**src/rtl/read_batch_loader.sv**
```systemverilog
// read_batch_loader: host cache-line stream to read-RAM loader.
// Takes one header line then 4 lines per read; waits for load_done.
module read_batch_loader #(
  parameter int CL             = 512,
  parameter int READ_NUM_WIDTH = 10,
  parameter int MAX_READ       = 1024,
  parameter int DONE_TIMEOUT   = 255
) (
  input  logic                    clk,
  input  logic                    reset,
  input  logic                    start,
  input  logic                    host_valid,
  input  logic [CL-1:0]           host_data,
  output logic                    host_ready,
  output logic                    ram_clear,
  output logic                    load_valid,
  output logic [CL-1:0]           load_data,
  output logic [READ_NUM_WIDTH:0] batch_size,
  input  logic                    load_done,
  output logic                    busy,
  output logic                    done,
  output logic                    error
);

  localparam int NW = READ_NUM_WIDTH + 1;
  localparam int LW = READ_NUM_WIDTH + 3;
  localparam int WW = 8;

  localparam logic [NW-1:0] MAX_N = NW'(MAX_READ);
  localparam logic [WW-1:0] TO    = WW'(DONE_TIMEOUT);

  typedef enum logic [1:0] {
    IDLE,
    HDR,
    STREAM,
    WAIT_DONE
  } state_e;

  state_e          state_q, state_d;
  logic [LW-1:0]   line_cnt_q, line_cnt_d;
  logic [WW-1:0]   wait_cnt_q, wait_cnt_d;
  logic [NW-1:0]   batch_size_q, batch_size_d;
  logic [CL-1:0]   load_data_q, load_data_d;
  logic            load_valid_q, load_valid_d;
  logic            ram_clear_q, ram_clear_d;
  logic            done_q, done_d;
  logic            error_q, error_d;

  logic            xfer;
  logic [NW-1:0]   hdr_n;
  logic            hdr_bad;
  logic [LW-1:0]   last_line;
  logic [WW-1:0]   wait_inc;

  assign xfer      = host_valid & host_ready;
  assign hdr_n     = host_data[READ_NUM_WIDTH:0];
  assign hdr_bad   = (hdr_n == '0) || (hdr_n > MAX_N);
  assign last_line = {batch_size_q, 2'b00} - LW'(1);
  assign wait_inc  = (wait_cnt_q == '1) ? wait_cnt_q
                                        : wait_cnt_q + WW'(1);

  // State and datapath registers; reset drops everything at once.
  always_ff @(posedge clk or posedge reset) begin
    if (reset) begin
      state_q      <= IDLE;
      line_cnt_q   <= '0;
      wait_cnt_q   <= '0;
      batch_size_q <= '0;
      load_data_q  <= '0;
      load_valid_q <= 1'b0;
      ram_clear_q  <= 1'b0;
      done_q       <= 1'b0;
      error_q      <= 1'b0;
    end else begin
      state_q      <= state_d;
      line_cnt_q   <= line_cnt_d;
      wait_cnt_q   <= wait_cnt_d;
      batch_size_q <= batch_size_d;
      load_data_q  <= load_data_d;
      load_valid_q <= load_valid_d;
      ram_clear_q  <= ram_clear_d;
      done_q       <= done_d;
      error_q      <= error_d;
    end
  end

  // Next-state and next-register logic for the batch sequence.
  always_comb begin
    state_d      = state_q;
    line_cnt_d   = line_cnt_q;
    wait_cnt_d   = wait_cnt_q;
    batch_size_d = batch_size_q;
    load_data_d  = load_data_q;
    load_valid_d = 1'b0;
    ram_clear_d  = 1'b0;
    done_d       = done_q;
    error_d      = error_q;
    unique case (state_q)
      IDLE: begin
        if (start) begin
          ram_clear_d = 1'b1;
          done_d      = 1'b0;
          error_d     = 1'b0;
          state_d     = HDR;
        end
      end
      HDR: begin
        if (xfer) begin
          if (hdr_bad) begin
            error_d = 1'b1;
            state_d = IDLE;
          end else begin
            batch_size_d = hdr_n;
            line_cnt_d   = '0;
            state_d      = STREAM;
          end
        end
      end
      STREAM: begin
        if (xfer) begin
          load_valid_d = 1'b1;
          load_data_d  = host_data;
          line_cnt_d   = line_cnt_q + LW'(1);
          if (line_cnt_q == last_line) begin
            wait_cnt_d = '0;
            state_d    = WAIT_DONE;
          end
        end
      end
      WAIT_DONE: begin
        if (load_done) begin
          done_d  = 1'b1;
          state_d = IDLE;
        end else begin
          wait_cnt_d = wait_inc;
          if (wait_inc == TO) begin
            error_d = 1'b1;
            state_d = IDLE;
          end
        end
      end
      default: state_d = IDLE;
    endcase
  end

  // Outputs; ready and busy follow state so reset clears them at once.
  always_comb begin
    host_ready = (state_q == HDR) || (state_q == STREAM);
    busy       = (state_q != IDLE);
    ram_clear  = ram_clear_q;
    load_valid = load_valid_q;
    load_data  = load_data_q;
    batch_size = batch_size_q;
    done       = done_q;
    error      = error_q;
  end

endmodule

```
**config.mk**
```make
export PLATFORM = ihp-sg13g2
export DESIGN_NAME = read_batch_loader
export DESIGN_NICKNAME = d
export VERILOG_FILES = /design/src/rtl/read_batch_loader.sv
export SDC_FILE = /design/constraint.sdc
export NUM_CORES = 1
export LEC_CHECK = 0
export CAP_MARGIN = 20
export CELL_PAD_IN_SITES_DETAIL_PLACEMENT = 1
export CELL_PAD_IN_SITES_GLOBAL_PLACEMENT = 1
export CORE_AREA = 22 22 334 337
export DETAILED_ROUTE_END_ITERATION = 10
export DIE_AREA = 0 0 356 359
export DONT_BUFFER_PORTS = 1
export MAX_ROUTING_LAYER = Metal4
export PLACE_DENSITY_LB_ADDON = 0.2
export SETUP_SLACK_MARGIN = 0.3
export SLEW_MARGIN = 40
export SYNTH_ARGS = -nofsm -noshare
export SYNTH_HDL_FRONTEND = slang
export SYNTH_SLANG_ARGS = --single-unit
```
**constraint.sdc**
```tcl
create_clock -name clk -period 9.3 [get_ports clk]
set_input_delay 0 -clock clk [delete_from_list [all_inputs] [get_ports clk]]
set_output_delay 0 -clock clk [all_outputs]
set_load 0.01 [all_outputs]
```
* Yosys cells after proc, flatten, opt, wreduce, memory -nomap -nowiden
Cells that the tools add are included.
** Storage, ports and cells
- Bits in registers :: 550
- Input bits :: 517
- Output and inout bits :: 529
- Logic and storage cells :: 76
** Operators by class
- Add/subtract/negate cells :: 3
- $lt $le $gt $ge :: 1
- Equal/unequal tests :: 16
- Muxes and demuxes :: 29
- Bitwise logic cells :: 2
- Reductions and logical operators :: 16
** Operators with widths (count)
- 13-bit 2-to-1 mux :: 3
- 8-bit 2-to-1 mux :: 4
- 13-bit one-hot mux with 2 select lines :: 1
- 2-bit inequality test, second input constant :: 9
- 8-bit equality test, second input constant :: 2
- 8-bit one-hot mux with 2 select lines :: 1
- 2-bit 2-to-1 mux :: 7
- 13-bit by 1-bit adder with 13-bit output, second input constant :: 1
- 13-bit equality test :: 1
- 13-bit by 1-bit subtractor with 13-bit output, second input constant :: 1
- 11-bit > comparator, second input constant :: 1
- 11-bit zero test :: 1
- 1-bit 2-to-1 mux :: 10
- 8-bit by 1-bit adder with 8-bit output, second input constant :: 1
- 2-bit one-hot mux with 4 select lines :: 1
- 4-bit AND reduction :: 2
- 2-bit nonzero test :: 4
- 3-bit AND reduction :: 2
- 6-bit AND reduction :: 1
- 5-bit AND reduction :: 1
- 2-bit equality test, second input constant :: 2
- 3-bit inequality test, second input constant :: 1
- 1-bit one-hot mux with 3 select lines :: 1
- 3-bit nonzero test :: 1
- 7 further kinds :: 8

* Depth between registers and ports, before layout
Gate-level depths: netlist (run 1).
- Depth in word-level cells :: 6
- Mapped depth :: 9
- Depth with buffers taken out :: 6

* Worst setup path after synthesis (run 1)
Ideal clock, no wire load.
- Path type :: register to register
- Start :: register batch_size_q[4], in the netlist batch_size[4]
- End :: register state_q[0]
- Setup time :: 0.118 ns
- Arrival time :: 1.258 ns
- Data required time :: 9.182 ns
- Slack :: 7.924 ns
- Stages on the path, launching flop included :: 8
- Path buffers :: 1
- Period minus slack after synthesis :: 1.376 ns
- Cells stage by stage :: dfrbpq_1 nor4_1 nand3b_1 o21ai_1 nand4_1 nor4_2 buf_8 nand2b_1
** Between the ends
- Cells in the longest elaborated chain, start to end :: 4
** Ends and longest elaborated chain
- from (decl) :: line 42 : logic [NW-1:0] batch_size_q, batch_size_d;
- from (signal assigned) :: line 78 : batch_size_q <= batch_size_d;
- 13-bit by 1-bit subtractor with 13-bit output :: line 58 : assign last_line = {batch_size_q, 2'b00} - LW'(1);
- 13-bit equality test :: line 124 : if (line_cnt_q == last_line) begin
- 2-bit inequality test (no source line)
- 5-bit AND reduction (no source line)
- to (signal assigned) :: line 75 : state_q <= state_d;
- to (decl) :: line 39 : state_e state_q, state_d;
No other way between the ends.
A chain may end at the register's enable or synchronous reset.

* Worst setup path after layout (run 1)
- Start :: register state_q[1]
- End :: register load_data_q[137], in the netlist load_data[137]
** Between the ends
- Cells in the longest elaborated chain, start to end :: 4
- Elaborated cells between the ends (all ways) :: 5
- Those cells by class :: 2 x eq/ne; 1 x bitwise; 2 x reduce/logical
** Ends and longest elaborated chain
- 2-bit by 1-bit equality test with 1-bit output / 2-bit equality test (equally long branches) :: line 148, 98
- 1-bit logical OR :: line 148 : host_ready = (state_q == HDR) || (state_q == STREAM);
- 1-bit bitwise AND :: line 55 : assign xfer = host_valid & host_ready;
- 2-bit AND reduction (no source line) (*)
- to (signal assigned) :: line 79 : load_data_q <= load_data_d;
- to (decl) :: line 43 : logic [CL-1:0] load_data_q, load_data_d;
Mark *: on every way between the ends. The rest lies on a longest branch, timed or not.

==> results of run 1 <==
## layout by cell type, fill, tap and decap left out
| cell | count |
|---|---|
| sg13g2_nand4_1 | 4 |
| sg13g2_or2_1 | 4 |
| sg13g2_or4_1 | 1 |
| sg13g2_antennanp | 9 |
| sg13g2_buf_16 | 97 |
| sg13g2_nand3b_1 | 7 |
| sg13g2_and4_1 | 1 |
| sg13g2_buf_1 | 180 |
| sg13g2_nand3_1 | 7 |
| sg13g2_a21oi_1 | 5 |
| sg13g2_and3_1 | 4 |
| sg13g2_xnor2_1 | 11 |
| sg13g2_nor4_1 | 3 |
| sg13g2_nand2b_1 | 4 |
| sg13g2_nor4_2 | 2 |
| sg13g2_nor2b_1 | 2 |
| sg13g2_a22oi_1 | 1 |
| sg13g2_nor2_1 | 20 |
| sg13g2_xor2_1 | 15 |
| sg13g2_mux2_2 | 2 |
| sg13g2_nor3_1 | 9 |
| sg13g2_and2_1 | 2 |
| sg13g2_inv_2 | 2 |
| sg13g2_dlygate4sd3_1 | 667 |
| sg13g2_o21ai_1 | 17 |
| sg13g2_a21o_1 | 7 |
| sg13g2_nand2_1 | 23 |
| sg13g2_dfrbpq_1 | 550 |
| sg13g2_mux2_1 | 522 |
| sg13g2_inv_1 | 11 |
## cell type report
| class | count | area, um^2 | area share |
|---|---|---|---|
| Sequential cell | 550 | 26900 | 0.493 |
| Timing Repair Buffer | 847 | 12200 | 0.223 |
| Multi-Input combinational cell | 673 | 11000 | 0.202 |
| Clock buffer | 97 | 4400 | 0.0804 |
| Inverter | 12 | 67.1 | 0.00123 |
| Antenna cell | 9 | 49.0 | 0.000895 |
| Clock inverter | 1 | 7.26 | 0.000133 |
## what timing repair did
action                    in CTS  in global routing
gates resized for setup        0                  0
hold endpoints to repair     545                471
hold buffers                 303                364
## per-stage QoR
| step | utilization | power, mW | setup slack, ps | cell area (um^2) | hold WS, ps |
|---|---|---|---|---|---|
| after floorplan | - | 6.49 | 4450 | 38600 | 95.6 |
| after global placement | 0.403 | 7.15 | 6480 | 39400 | 132 |
| after detailed placement | 0.403 | 7.16 | 6350 | 39400 | 133 |
| after CTS | 0.498 | 9.50 | 6280 | 48700 | -272 |
| after global routing | 0.560 | 10.3 | 5430 | 54700 | -144 |
| final | 0.560 | 10.0 | 5610 | 54700 | 118 |
## worst register-to-register path: stages, from the launching register on
cell	delay, ps
sg13g2_dfrbpq_1	240
sg13g2_nand3b_1	90
sg13g2_buf_1	190
sg13g2_buf_1	190
sg13g2_buf_1	220
sg13g2_buf_1	250
sg13g2_buf_1	270
sg13g2_buf_1	290
sg13g2_buf_1	290
sg13g2_buf_1	280
sg13g2_buf_1	290
sg13g2_buf_1	300
sg13g2_mux2_1	240
sg13g2_dlygate4sd3_1	430
## per-layer routing
layer,vias to the layer above,part of all wire,GRT usage
Metal1,6823,-,-
Metal2,8256,0.45,0.252
Metal3,364,0.53,0.249
Metal4,0,0.018,0
Metal5,-,0,-
## worst paths after layout
path                                        to  slack [ps]  cells past startpoint
worst max-delay path            load_data[137]        5610                     13
worst min-delay path            load_data[377]         120                      2
worst max register to register  load_data[137]        5610                     13
worst min register to register   wait_cnt_q[2]         330                      2
max in group asynchronous       load_data[261]        6820                     11
min in group asynchronous       load_data[476]         410                      3
## registers in the layout (all words and copies together), names as in the netlist
signal and flops:
state_q 2, error 1, load_valid 1, ram_clear 1
line_cnt_q 13, done 1, load_data 512, batch_size 11
wait_cnt_q 8
## cells by family (layout without fill, tap and decap cells)
group,Yosys count,after routing
AO/OA/AOI/OAI,30,30
XOR/XNOR,26,26
flip-flops,550,550
AND/OR/NAND/NOR,93,93
multiplexers,524,524
other,0,9
buffers and inverters,81,957
## power groups by stage
stage	Sequential [mW]	Combinational [mW]	Clock (mW)
floorplan	5.38	1.11	0
global placement	5.91	1.24	0
detailed placement	5.87	1.29	0
CTS	5.87	1.38	2.25
global route	6.05	1.84	2.38
finish	5.98	1.75	2.29
==> impl_summary.log, run 1 <==
INFO  metric finalCritPeriodShare = 0.396
INFO  metric reg_to_reg_start = state_q[1]
INFO  metric ys.flop_type = sg13g2_dfrbpq_1
INFO  metric cts.root.buffer_cell = sg13g2_buf_16
INFO  metric timing.critical_path.required = 9480 ps
INFO  metric place.gp.congestion = 0.972
INFO  metric pwr-share-clk = 0.228
INFO  metric drt_pre_antenna_iters = 5
INFO  metric crit_top_cell = sg13g2_buf_1
INFO  metric arrival = 3870 ps
INFO  metric cts_made_buffers = 86
INFO  metric final_antenna_net_count = 0
INFO  metric synthesis_warning_total = 1
INFO  metric synth_top_area_frac = 0.697
INFO  metric final_max_tran_viols = 0
INFO  metric yosys.cell_count.top_type = sg13g2_dfrbpq_1
INFO  metric critical_path.slowest_cell = sg13g2_dlygate4sd3_1
INFO  metric drive_above_1_share = 0.0472
INFO  metric wire_length_of_the_first_global_routing_pass = 167 mm
INFO  metric setup-violations-final = 0
INFO  metric period_needed = 3690 ps
INFO  metric routedLengthmetal2 = 66.3 mm
INFO  metric min_path_type = primary input to flop
INFO  metric hp-start = host_data[377]
INFO  metric synth-xor-area-share = 0.00977
INFO  metric maxSlewHeadroom = 0.865
INFO  metric synth.top_cells.by_area = sg13g2_dfrbpq_1, sg13g2_mux2_1, sg13g2_buf_1
INFO  metric postSynthAreaPerCell = 29.6 um^2
INFO  metric sw_frac_of_total = 0.262
INFO  metric fillCellCount = 5170
INFO  metric postSynthNetCount = 1821
INFO  metric fmax = 271 MHz
INFO  metric clock_latency = 380 ps
INFO  metric wl_metal3 = 77.9 mm
INFO  metric synthDominantAreaCellType = sg13g2_dfrbpq_1
INFO  metric initial_util = 0.395
INFO  metric die_height = 359 um
INFO  metric net-switching-power = 2.63 mW
INFO  metric run_status = complete, but fails checks
INFO  metric synth_sequential_area_ratio = 0.697
INFO  metric drt-vias-per-instance = 7.05
INFO  metric total_of_max_cap_violations = 0
INFO  metric final_cells = 2189
INFO  metric global_route.overflow_total = 0
INFO  metric worst-setup-path-type = flop to flop
INFO  metric cts_tree = built
INFO  metric tap_cells = 0
INFO  metric critical_path.n_buffers_inverters = 11
INFO  metric netlist_instances = 1304
INFO  metric grt_setup_unrepaired = false
INFO  metric synth.ff_latch_count = 550
INFO  metric drt-total-wl = 147 mm
INFO  metric hpwlAfterDp = 98.4 mm
INFO  metric power_density = 183 nW/um^2
INFO  metric num_vias = 15.4k
INFO  metric cellLeakagePower = 3100 nW
INFO  metric critPathMaxStageDelay = 430 ps
INFO  metric syn_to_final_growth = 41.6%
INFO  metric mappedNetlistArea = 38600 um^2
INFO  metric die_width = 356 um
INFO  metric share_seq_of_total_power = 0.596
INFO  metric setup-tns-final = 0 ps
INFO  metric place.detailed.instances = 1415
INFO  metric critPathLaunchType = flop
INFO  metric clkSinkCount = 550
INFO  metric wl_per_cell = 67.1 um
INFO  metric finalNetCount = 2687
INFO  metric synth_compound_gate_area_share = 0.00775
INFO  metric setup.worst_path.end_class = flop
INFO  metric cell_internal_pwr = 7.39 mW
INFO  metric ctsLongestPathBuffers = 3
INFO  metric worst_setup_hold_path_clk_slew = 20 ps
INFO  metric critical_path_peak_fanout = 8
INFO  metric timing.critical_path.max_delay_family = buffers and inverters
INFO  metric fin_worst_skew = 59.0 ps
INFO  metric design.core.area = 97700 um^2
INFO  metric worst_ir_drop_vdd = 2.00 mV
INFO  metric fanout_violations = 1
INFO  metric fp-row-count = 83
INFO  metric cp_cell_sequence = nand3b_1, buf_1, buf_1, buf_1, buf_1, buf_1, buf_1, buf_1, buf_1, buf_1, buf_1, mux2_1, dlygate4sd3_1
INFO  metric post_synth_and_or_nand_nor_area_fraction = 0.0221
INFO  metric muxShareOfSynthArea = 0.246
INFO  metric final-hold-violation-count = 0
INFO  metric grt.total_usage = 0.174
INFO  metric number_of_global_route_vias_before_repair = 14.7k
INFO  metric ys_types = 28
INFO  metric drt_drc_violations_left = 0
INFO  metric post_cts.repair.setup_buffers = 0
INFO  metric power_frac_comb = 0.175
INFO  metric synth_comb_area_leader = multiplexers
INFO  metric violations = max-fanout violations
INFO  metric detailedRoute.firstIterationViolations = 989
INFO  metric antenna_found_initial = 8
INFO  metric synth_top_cells_by_count = sg13g2_dfrbpq_1, sg13g2_mux2_1, sg13g2_buf_1, sg13g2_buf_2, sg13g2_nand2_1
INFO  metric num_io_pins = 1046
INFO  metric port_buffers = 0
INFO  metric detailroute.wirelength.metal4 = 2.69 mm
INFO  metric fp.dieArea = 128000 um^2
INFO  metric grt_max_degree = 17
INFO  metric worst_pin_slew = 339 ps
INFO  metric worstSetupStartpoint = state_q[1]
INFO  metric cts.htree.levels = 4
Power figures use the tool's default switching activity.
==> inputs of run 2 (changes only) <==
--- a/config.mk
+++ b/config.mk
@@ -8,9 +8,9 @@
 export CAP_MARGIN = 20
 export CELL_PAD_IN_SITES_DETAIL_PLACEMENT = 1
 export CELL_PAD_IN_SITES_GLOBAL_PLACEMENT = 1
-export CORE_AREA = 22 22 334 337
+export CORE_AREA = 22 22 336 339
 export DETAILED_ROUTE_END_ITERATION = 10
-export DIE_AREA = 0 0 356 359
+export DIE_AREA = 0 0 358 361
 export DONT_BUFFER_PORTS = 1
 export MAX_ROUTING_LAYER = Metal4
 export PLACE_DENSITY_LB_ADDON = 0.2
==> constraint.sdc (replaced) <==
create_clock -name clk -period 3.7 [get_ports clk]
set_input_delay 0 -clock clk [delete_from_list [all_inputs] [get_ports clk]]
set_output_delay 0 -clock clk [all_outputs]
set_load 0.01 [all_outputs]
==> impl_summary.log, run 2 (same netlist as run 1, synthesis figures left out) <==
INFO  metric port_buffers = 0 (unchanged)
INFO  metric cts.htree.levels = 4 (unchanged)
INFO  metric net-switching-power = 6.11 mW (+130%)
INFO  metric antenna_found_initial = 8 (unchanged)
INFO  metric cell_internal_pwr = 18.2 mW (+150%)
INFO  metric drt_drc_violations_left = 0 (unchanged)
INFO  metric fillCellCount = 5310 (+2.7%)
INFO  metric drive_above_1_share = 0.0532 (+0.00595)
INFO  metric critical_path_peak_fanout = 8 (unchanged)
INFO  metric worst_setup_hold_path_clk_slew = 20 ps (about the same)
INFO  metric fanout_violations = 1 (unchanged)
INFO  metric setup-tns-final = 0 ps (unchanged)
INFO  metric cts_made_buffers = 86 (unchanged)
INFO  metric fmax = 513 MHz (+89%)
INFO  metric period_needed = 1950 ps (-1740 ps)
INFO  metric min_path_type = primary input to flop
INFO  metric critical_path.slowest_cell = sg13g2_nand3b_1
INFO  metric cts_tree = built
INFO  metric worst_setup_slack_post_dpl = 1820 ps (-4530 ps)
INFO  metric finalCritPeriodShare = 0.527 (+0.131)
INFO  metric maxSlewHeadroom = 0.859 (-0.00578)
INFO  metric detailedRoute.firstIterationViolations = 813 (-18%)
INFO  metric fin_worst_skew = 7.73 ps (-51.3 ps)
INFO  metric critPathLaunchType = flop
INFO  metric cp_cell_sequence = nand3b_1, buf_2, buf_1, buf_1, buf_1, buf_1, mux2_1
INFO  metric violations = max-fanout violations
INFO  metric final_max_tran_viols = 0 (unchanged)
INFO  metric clkSinkCount = 550 (unchanged)
INFO  metric final_cell_mix = sg13g2_dfrbpq_1, sg13g2_mux2_1, sg13g2_dlygate4sd3_1
INFO  metric ff2ff_setup_slack = 1750 ps (-3860 ps)
INFO  metric die_height = 361 um (+0.56%)
INFO  metric global_route.overflow_total = 0 (unchanged)
INFO  metric timing.critical_path.max_delay_family = buffers and inverters
INFO  metric largest_register_ffs = 512 (unchanged)
INFO  metric pwr-share-clk = 0.234 (+0.006)
INFO  metric final_antenna_net_count = 0 (unchanged)
INFO  metric power_density = 466 nW/um^2 (+150%)
INFO  metric wl_per_cell = 64.5 um (-3.9%)
INFO  metric grt_setup_unrepaired = false
INFO  metric hpwlAfterDp = 95.1 mm (-3.4%)
INFO  metric clock_latency = 340 ps (-40 ps)
INFO  metric cts.root.buffer_cell = sg13g2_buf_16
INFO  metric initial_util = 0.392 (-0.00302)
INFO  metric drt-total-wl = 131 mm (-11%)
INFO  metric ctsLongestPathBuffers = 3 (unchanged)
INFO  metric grt.total_usage = 0.161 (-0.0130)
INFO  metric num_vias = 14.3k (-7.2%)
INFO  metric worst_ir_drop_vdd = 6.69 mV (+240%)
INFO  metric run_status = complete, but fails checks
INFO  metric crit_top_cell = sg13g2_buf_1
INFO  metric setup-violations-final = 0 (unchanged)
INFO  metric place.detailed.instances = 1415 (unchanged)
INFO  metric critPathMaxStageDelay = 330 ps (-100 ps)
INFO  metric finalNetCount = 2537 (-5.6%)
INFO  metric total_of_max_cap_violations = 0 (unchanged)
INFO  metric power_frac_comb = 0.158 (-0.017)
INFO  metric place.gp.congestion = 0.961 (-1.2%)
INFO  metric tap_cells = 0 (unchanged)
INFO  metric sw_frac_of_total = 0.251 (-0.0112)
INFO  metric drt-vias-per-instance = 7.03 (-0.32%)
INFO  metric timing.critical_path.required = 3910 ps (-5570 ps)
INFO  metric worst-setup-path-type = flop to flop
INFO  metric final-hold-violation-count = 0 (unchanged)
INFO  metric worst_pin_slew = 354 ps (+14.5 ps)
INFO  metric fp-row-count = 83 (unchanged)
INFO  metric cellLeakagePower = 3270 nW (+5.6%)
INFO  metric die_width = 358 um (+0.56%)
INFO  metric arrival = 2160 ps (-1710 ps)
INFO  metric postCtsResizedCells = 0 (unchanged)
INFO  metric number_of_global_route_vias_before_repair = 14.4k (-2.3%)
INFO  metric grt_max_degree = 17 (unchanged)
INFO  metric final.setup.worst_slack = 1750 ps (-3860 ps)
INFO  metric critical_path.n_buffers_inverters = 5 (-6)
INFO  metric design.core.area = 98500 um^2 (+0.77%)
INFO  metric num_io_pins = 1046 (unchanged)
INFO  metric drt_pre_antenna_iters = 4 (-1)
INFO  metric share_seq_of_total_power = 0.608 (+0.012)
INFO  metric wire_length_of_the_first_global_routing_pass = 159 mm (-4.9%)
INFO  metric syn_to_final_growth = 35.3%
INFO  metric setup.worst_path.end_class = flop
INFO  metric final_cells = 2038 (-6.9%)
INFO  metric final_common_cell = sg13g2_dfrbpq_1
INFO  metric fp.dieArea = 129000 um^2 (+1.1%)
## run 2: final timing paths
| path | startpoint | to | cells after the start |
|---|---|---|---|
| worst max-delay path | state_q[1] | load_data[310] | 7 |
| worst min-delay path | host_data[5] | error | 6 |
| worst max register to register | state_q[1] | load_data[310] | 7 |
| worst min register to register | wait_cnt_q[0] | wait_cnt_q[0] | 2 |
| max in group asynchronous | reset | load_data[367] | 7 |
| min in group asynchronous | reset | load_data[25] | 3 |
## run 2: worst reg2reg max path: cells and delay by family (launching register included)
family                 cells  stage delay (ps)
and+or+nand+nor            1              330
buffers and inverters      5             1050
DFF                        1              260
muxes                      1              190
## run 2: through the flow
stage | instance area (um^2) | util | power, mW | hold slack [ps]
floorplan | 38600 | - | 16.2 | 95.6
global placement | 39400 | 0.400 | 17.9 | 106
detailed placement | 39400 | 0.400 | 17.9 | 109
CTS | 48700 | 0.495 | 23.8 | -268
global route | 52300 | 0.531 | 25.0 | 73.5
finish | 52300 | 0.531 | 24.3 | 84.3
## run 2: repair_timing
action | 4_1_cts | 5_1_grt
setup buffers | 0 | 0
setup endpoints to repair | 0 | 0
endpoints found under the hold margin | 545 | 231
hold buffers | 303 | 214
## run 2: cell type report
type                            count  area (um^2)  share of cell area
Sequential cell                   550        26900               0.516
Multi-Input combinational cell    673        11000               0.211
Timing Repair Buffer              697         9760               0.187
Clock buffer                       97         4400              0.0842
Inverter                           12         70.8             0.00135
Antenna cell                        8         43.5            0.000833
Clock inverter                      1         7.26            0.000139
## run 2: layer usage
metal   vias to the layer above  wire, um  global-route usage
Metal1                     6535         -                   -
Metal2                     7569     61300               0.246
Metal3                      227     68300               0.221
Metal4                        0      1810            0.000324
Metal5                        -         0                   -
## run 2: power by group through the flow
| stage | registers [mW] | logic, mW | clock network (mW) |
|---|---|---|---|
| after global placement | 14.7 | 3.13 | 0 |
| final | 14.8 | 3.85 | 5.70 |
| after detailed placement | 14.7 | 3.27 | 0 |
| after global routing | 15.0 | 4.09 | 5.94 |
| after CTS | 14.6 | 3.47 | 5.67 |
| after floorplan | 13.4 | 2.80 | 0 |
==> inputs of run 3 (changes only) <==
--- a/config.mk
+++ b/config.mk
@@ -5,12 +5,13 @@
 export SDC_FILE = /design/constraint.sdc
 export NUM_CORES = 1
 export LEC_CHECK = 0
+export ABC_AREA = 1
 export CAP_MARGIN = 20
 export CELL_PAD_IN_SITES_DETAIL_PLACEMENT = 1
 export CELL_PAD_IN_SITES_GLOBAL_PLACEMENT = 1
-export CORE_AREA = 22 22 336 339
+export CORE_AREA = 22 22 331 334
 export DETAILED_ROUTE_END_ITERATION = 10
-export DIE_AREA = 0 0 358 361
+export DIE_AREA = 0 0 353 356
 export DONT_BUFFER_PORTS = 1
 export MAX_ROUTING_LAYER = Metal4
 export PLACE_DENSITY_LB_ADDON = 0.2
==> constraint.sdc (replaced) <==
create_clock -name clk -period 1.8 [get_ports clk]
set_input_delay 0 -clock clk [delete_from_list [all_inputs] [get_ports clk]]
set_output_delay 0 -clock clk [all_outputs]
set_load 0.01 [all_outputs]
==> impl_summary.log, run 3 <==
INFO  metric synth_sequential_area_ratio = 0.694 (-0.00342)
INFO  metric reg_to_reg_start = state_q[1]
INFO  metric critical_path.slowest_cell = sg13g2_buf_1
INFO  metric grtUsagemetal3 = 0.241 (+0.0194)
INFO  metric cts_made_buffers = 86 (unchanged)
INFO  metric tap_cells = 0 (unchanged)
INFO  metric min_path_type = primary input to flop
INFO  metric worst_pin_slew = 303 ps (-51.1 ps)
INFO  metric synth_compound_gate_area_share = 0.0112 (+0.00347)
INFO  metric cts.htree.levels = 4 (unchanged)
INFO  metric num_io_pins = 1046 (unchanged)
INFO  metric worst_ir_drop_vdd = 12.5 mV (+87%)
INFO  metric post_synth_and_or_nand_nor_area_fraction = 0.0327 (+0.0106)
INFO  metric globalRoutemetal2Util = 0.296 (+0.0505)
INFO  metric initial_util = 0.406 (+0.0136)
INFO  metric power_frac_comb = 0.141 (-0.017)
INFO  metric arrival = 1740 ps (-420 ps)
INFO  metric most_used_routing_layer_in_global_routing = Metal2
INFO  metric drt_pre_antenna_iters = 5 (+1)
INFO  metric synth-xor-area-share = 0.00486 (-0.00491)
INFO  metric worst-setup-path-type = flop to flop
INFO  metric cts.root.buffer_cell = sg13g2_buf_16
INFO  metric final_max_tran_viols = 0 (unchanged)
INFO  metric total_of_max_cap_violations = 0 (unchanged)
INFO  metric cell_internal_pwr = 36.7 mW (+100%)
INFO  metric cts_tree = built
INFO  metric final_antenna_net_count = 0 (unchanged)
INFO  metric clkSinkCount = 550 (unchanged)
INFO  metric drt_drc_violations_left = 0 (unchanged)
INFO  metric critPathMaxStageDelay = 230 ps (-100 ps)
INFO  metric ys.flop_type = sg13g2_dfrbpq_1
INFO  metric synth.top_cells.by_area = sg13g2_dfrbpq_1, sg13g2_mux2_1, sg13g2_nand2_1
INFO  metric ys_types = 27 (-3.6%)
INFO  metric sw_frac_of_total = 0.257 (+0.00642)
INFO  metric synth_top_cells_by_count = sg13g2_dfrbpq_1, sg13g2_mux2_1, sg13g2_nand2_1, sg13g2_buf_1, sg13g2_inv_1
INFO  metric largest_register_ffs = 512 (unchanged)
INFO  metric netlist_instances = 1383 (+6.1%)
INFO  metric share_seq_of_total_power = 0.619 (+0.011)
INFO  metric mappedNetlistArea = 38800 um^2 (+0.49%)
INFO  metric cp_cell_sequence = nand2_2, nor2_2, buf_1, buf_2, buf_1, mux2_1
INFO  metric hp-start = host_data[5]
INFO  metric synthDominantAreaCellType = sg13g2_dfrbpq_1
INFO  metric wire_length_of_the_first_global_routing_pass = 177 mm (+11%)
INFO  metric drive_above_1_share = 0.0993 (+0.0461)
INFO  metric grt.total_usage = 0.185 (+0.0241)
INFO  metric fp-row-count = 82 (-1.2%)
INFO  metric drt-vias-per-instance = 7.34 (+4.3%)
INFO  metric port_buffers = 0 (unchanged)
INFO  metric antenna_found_initial = 11 (+3)
INFO  metric total_power = 49.4 mW (+100%)
INFO  metric syn_to_final_growth = 37.9%
INFO  metric run_status = complete, but fails checks
INFO  metric grt_max_degree = 17 (unchanged)
INFO  metric global_route.overflow_total = 0 (unchanged)
INFO  metric grt_setup_unrepaired = true
INFO  metric muxShareOfSynthArea = 0.238 (-0.00831)
INFO  metric critPathLaunchType = flop
INFO  metric grtUsagemetal4 = 0.00209 (+0.00176)
INFO  metric violations = max-fanout violations
INFO  metric critical_path_peak_fanout = 8 (unchanged)
INFO  metric wl_per_cell = 67.8 um (+5.1%)
INFO  metric number_of_global_route_vias_before_repair = 15.5k (+7.8%)
INFO  metric pwr-share-clk = 0.240 (+0.006)
INFO  metric die_height = 356 um (-1.4%)
INFO  metric die_width = 353 um (-1.4%)
INFO  metric net-switching-power = 12.7 mW (+110%)
INFO  metric drt-total-wl = 148 mm (+12%)
INFO  metric detailedRoute.firstIterationViolations = 1305 (+61%)
INFO  metric worstSetupStartpoint = state_q[1]
INFO  metric finalNetCount = 2673 (+5.4%)
INFO  metric synth_comb_area_leader = multiplexers
INFO  metric fmax = 645 MHz (+26%)
INFO  metric num_vias = 16.0k (+12%)
INFO  metric fanout_violations = 1 (unchanged)
INFO  metric postSynthNetCount = 1900 (+4.3%)
INFO  metric setup.worst_path.end_class = flop
INFO  metric worst_setup_slack_post_dpl = 151 ps (-1670 ps)
INFO  metric final_cell_mix = sg13g2_dfrbpq_1, sg13g2_dlygate4sd3_1, sg13g2_mux2_1
INFO  metric fp.dieArea = 126000 um^2 (-2.8%)
INFO  metric design.core.area = 95700 um^2 (-2.9%)
INFO  metric crit_top_cell = sg13g2_buf_1
INFO  metric clock_latency = 380 ps (+40 ps)
INFO  metric final-hold-violation-count = 0 (unchanged)
INFO  metric finalCritPeriodShare = 0.861 (+0.334)
INFO  metric synth.ff_latch_count = 550 (unchanged)
INFO  metric final_common_cell = sg13g2_dfrbpq_1
INFO  metric final.setup.worst_slack = 251 ps (-1500 ps)
INFO  metric cellLeakagePower = 2990 nW (-8.6%)
INFO  metric power_density = 923 nW/um^2 (+98%)
INFO  metric ctsLongestPathBuffers = 3 (unchanged)
INFO  metric synth_top_area_frac = 0.694 (-0.00342)
INFO  metric synthesis_warning_total = 1 (unchanged)
INFO  metric period_needed = 1550 ps (-401 ps)
INFO  metric maxSlewHeadroom = 0.879 (+0.0204)
INFO  metric fin_worst_skew = 66.6 ps (+58.8 ps)
INFO  metric setup-violations-final = 0 (unchanged)
INFO  metric place.gp.congestion = 0.972 (+1.2%)
INFO  metric yosys.cell_count.top_type = sg13g2_dfrbpq_1
INFO  metric worst_setup_hold_path_clk_slew = 20 ps (about the same)
INFO  metric hpwlAfterDp = 101 mm (+6.4%)
INFO  metric timing.critical_path.required = 1990 ps (-1920 ps)
INFO  metric postSynthAreaPerCell = 28.1 um^2 (-5.2%)
-- run 3: cell types whose count changed after synthesis, moves of 7 or more --
cell             before  now
sg13g2_nor2_1        20   32
sg13g2_xor2_1        15    2
sg13g2_nand3b_1       7    0
sg13g2_buf_2         27    2
sg13g2_inv_1         12   41
sg13g2_a21oi_1        5   26
sg13g2_nand3_1        7   16
sg13g2_nand2_1       23   64
sg13g2_a21o_1         7    0
sg13g2_buf_1         40   63
sg13g2_mux2_1       522  509
-- run 3: path summary, 6_finish.rpt --
path,to,slack [ps],cells past startpoint
hold / removal,state_q[1],30,5
hold reg to reg,wait_cnt_q[3],300,2
setup reg to reg,load_data[492],250,6
max in group asynchronous,load_data[492],660,5
setup / recovery,load_data[492],250,6
min in group asynchronous,load_data[181],390,3
-- run 3: cell type report --
class	instances	area, um^2
Clock buffer	97	4400
Clock inverter	1	7.26
Timing Repair Buffer	752	10600
Multi-Input combinational cell	723	11200
Inverter	43	254
Fill cell	5154	42100
Sequential cell	550	27000
Antenna cell	13	70.8
-- run 3: logic make-up after synthesis --
logic type	count (synthesis)
simple gates	153
flops	550
mux	509
buf+inv	110
compound gates	48
xor+xnor	13
-- run 3: per-stage QoR --
stage,util,hold WS [ps],area [um^2],std cells,TNS (ps)
3_3_place_gp,0.421,107,40300,1535,0
2_1_floorplan,-,99.4,38800,1383,0
3_5_place_dp,0.421,110,40300,1535,0
5_1_grt,0.560,-224,53500,2179,-289
4_1_cts,0.524,-267,50200,1968,0
6_report,0.560,26.5,53500,2179,0
-- run 3: metal layers --
metal	up-vias	wire length, um
Metal5	-	0
Metal4	0	4610
Metal3	538	70900
Metal1	6861	-
Metal2	8587	72100
-- run 3: power groups by stage --
stage               Combinational (mW)  Sequential, mW  Clock, mW
finish                            6.96            30.6       11.9
detailed placement                5.42            30.1          0
floorplan                         4.41            27.4          0
global placement                  5.20            30.3          0
CTS                               6.01            30.1       11.6
global route                      7.36            30.9       12.4
-- run 3: critical path, delay by kind of cell (launching register included) --
kind          cells  cell delay (ps)
buf+inv           3              670
flops             1              220
mux               1              230
simple gates      2              250
-- run 3: timing repair --
item / 4_1_cts / 5_1_grt
hold buffers: 329 / 188
hold endpoints to repair: 552 / 210
resized for setup: 9 / 41
endpoints found under the setup margin: 177 / 167
pin swaps: 6 / 18
setup buffers: 6 / 10
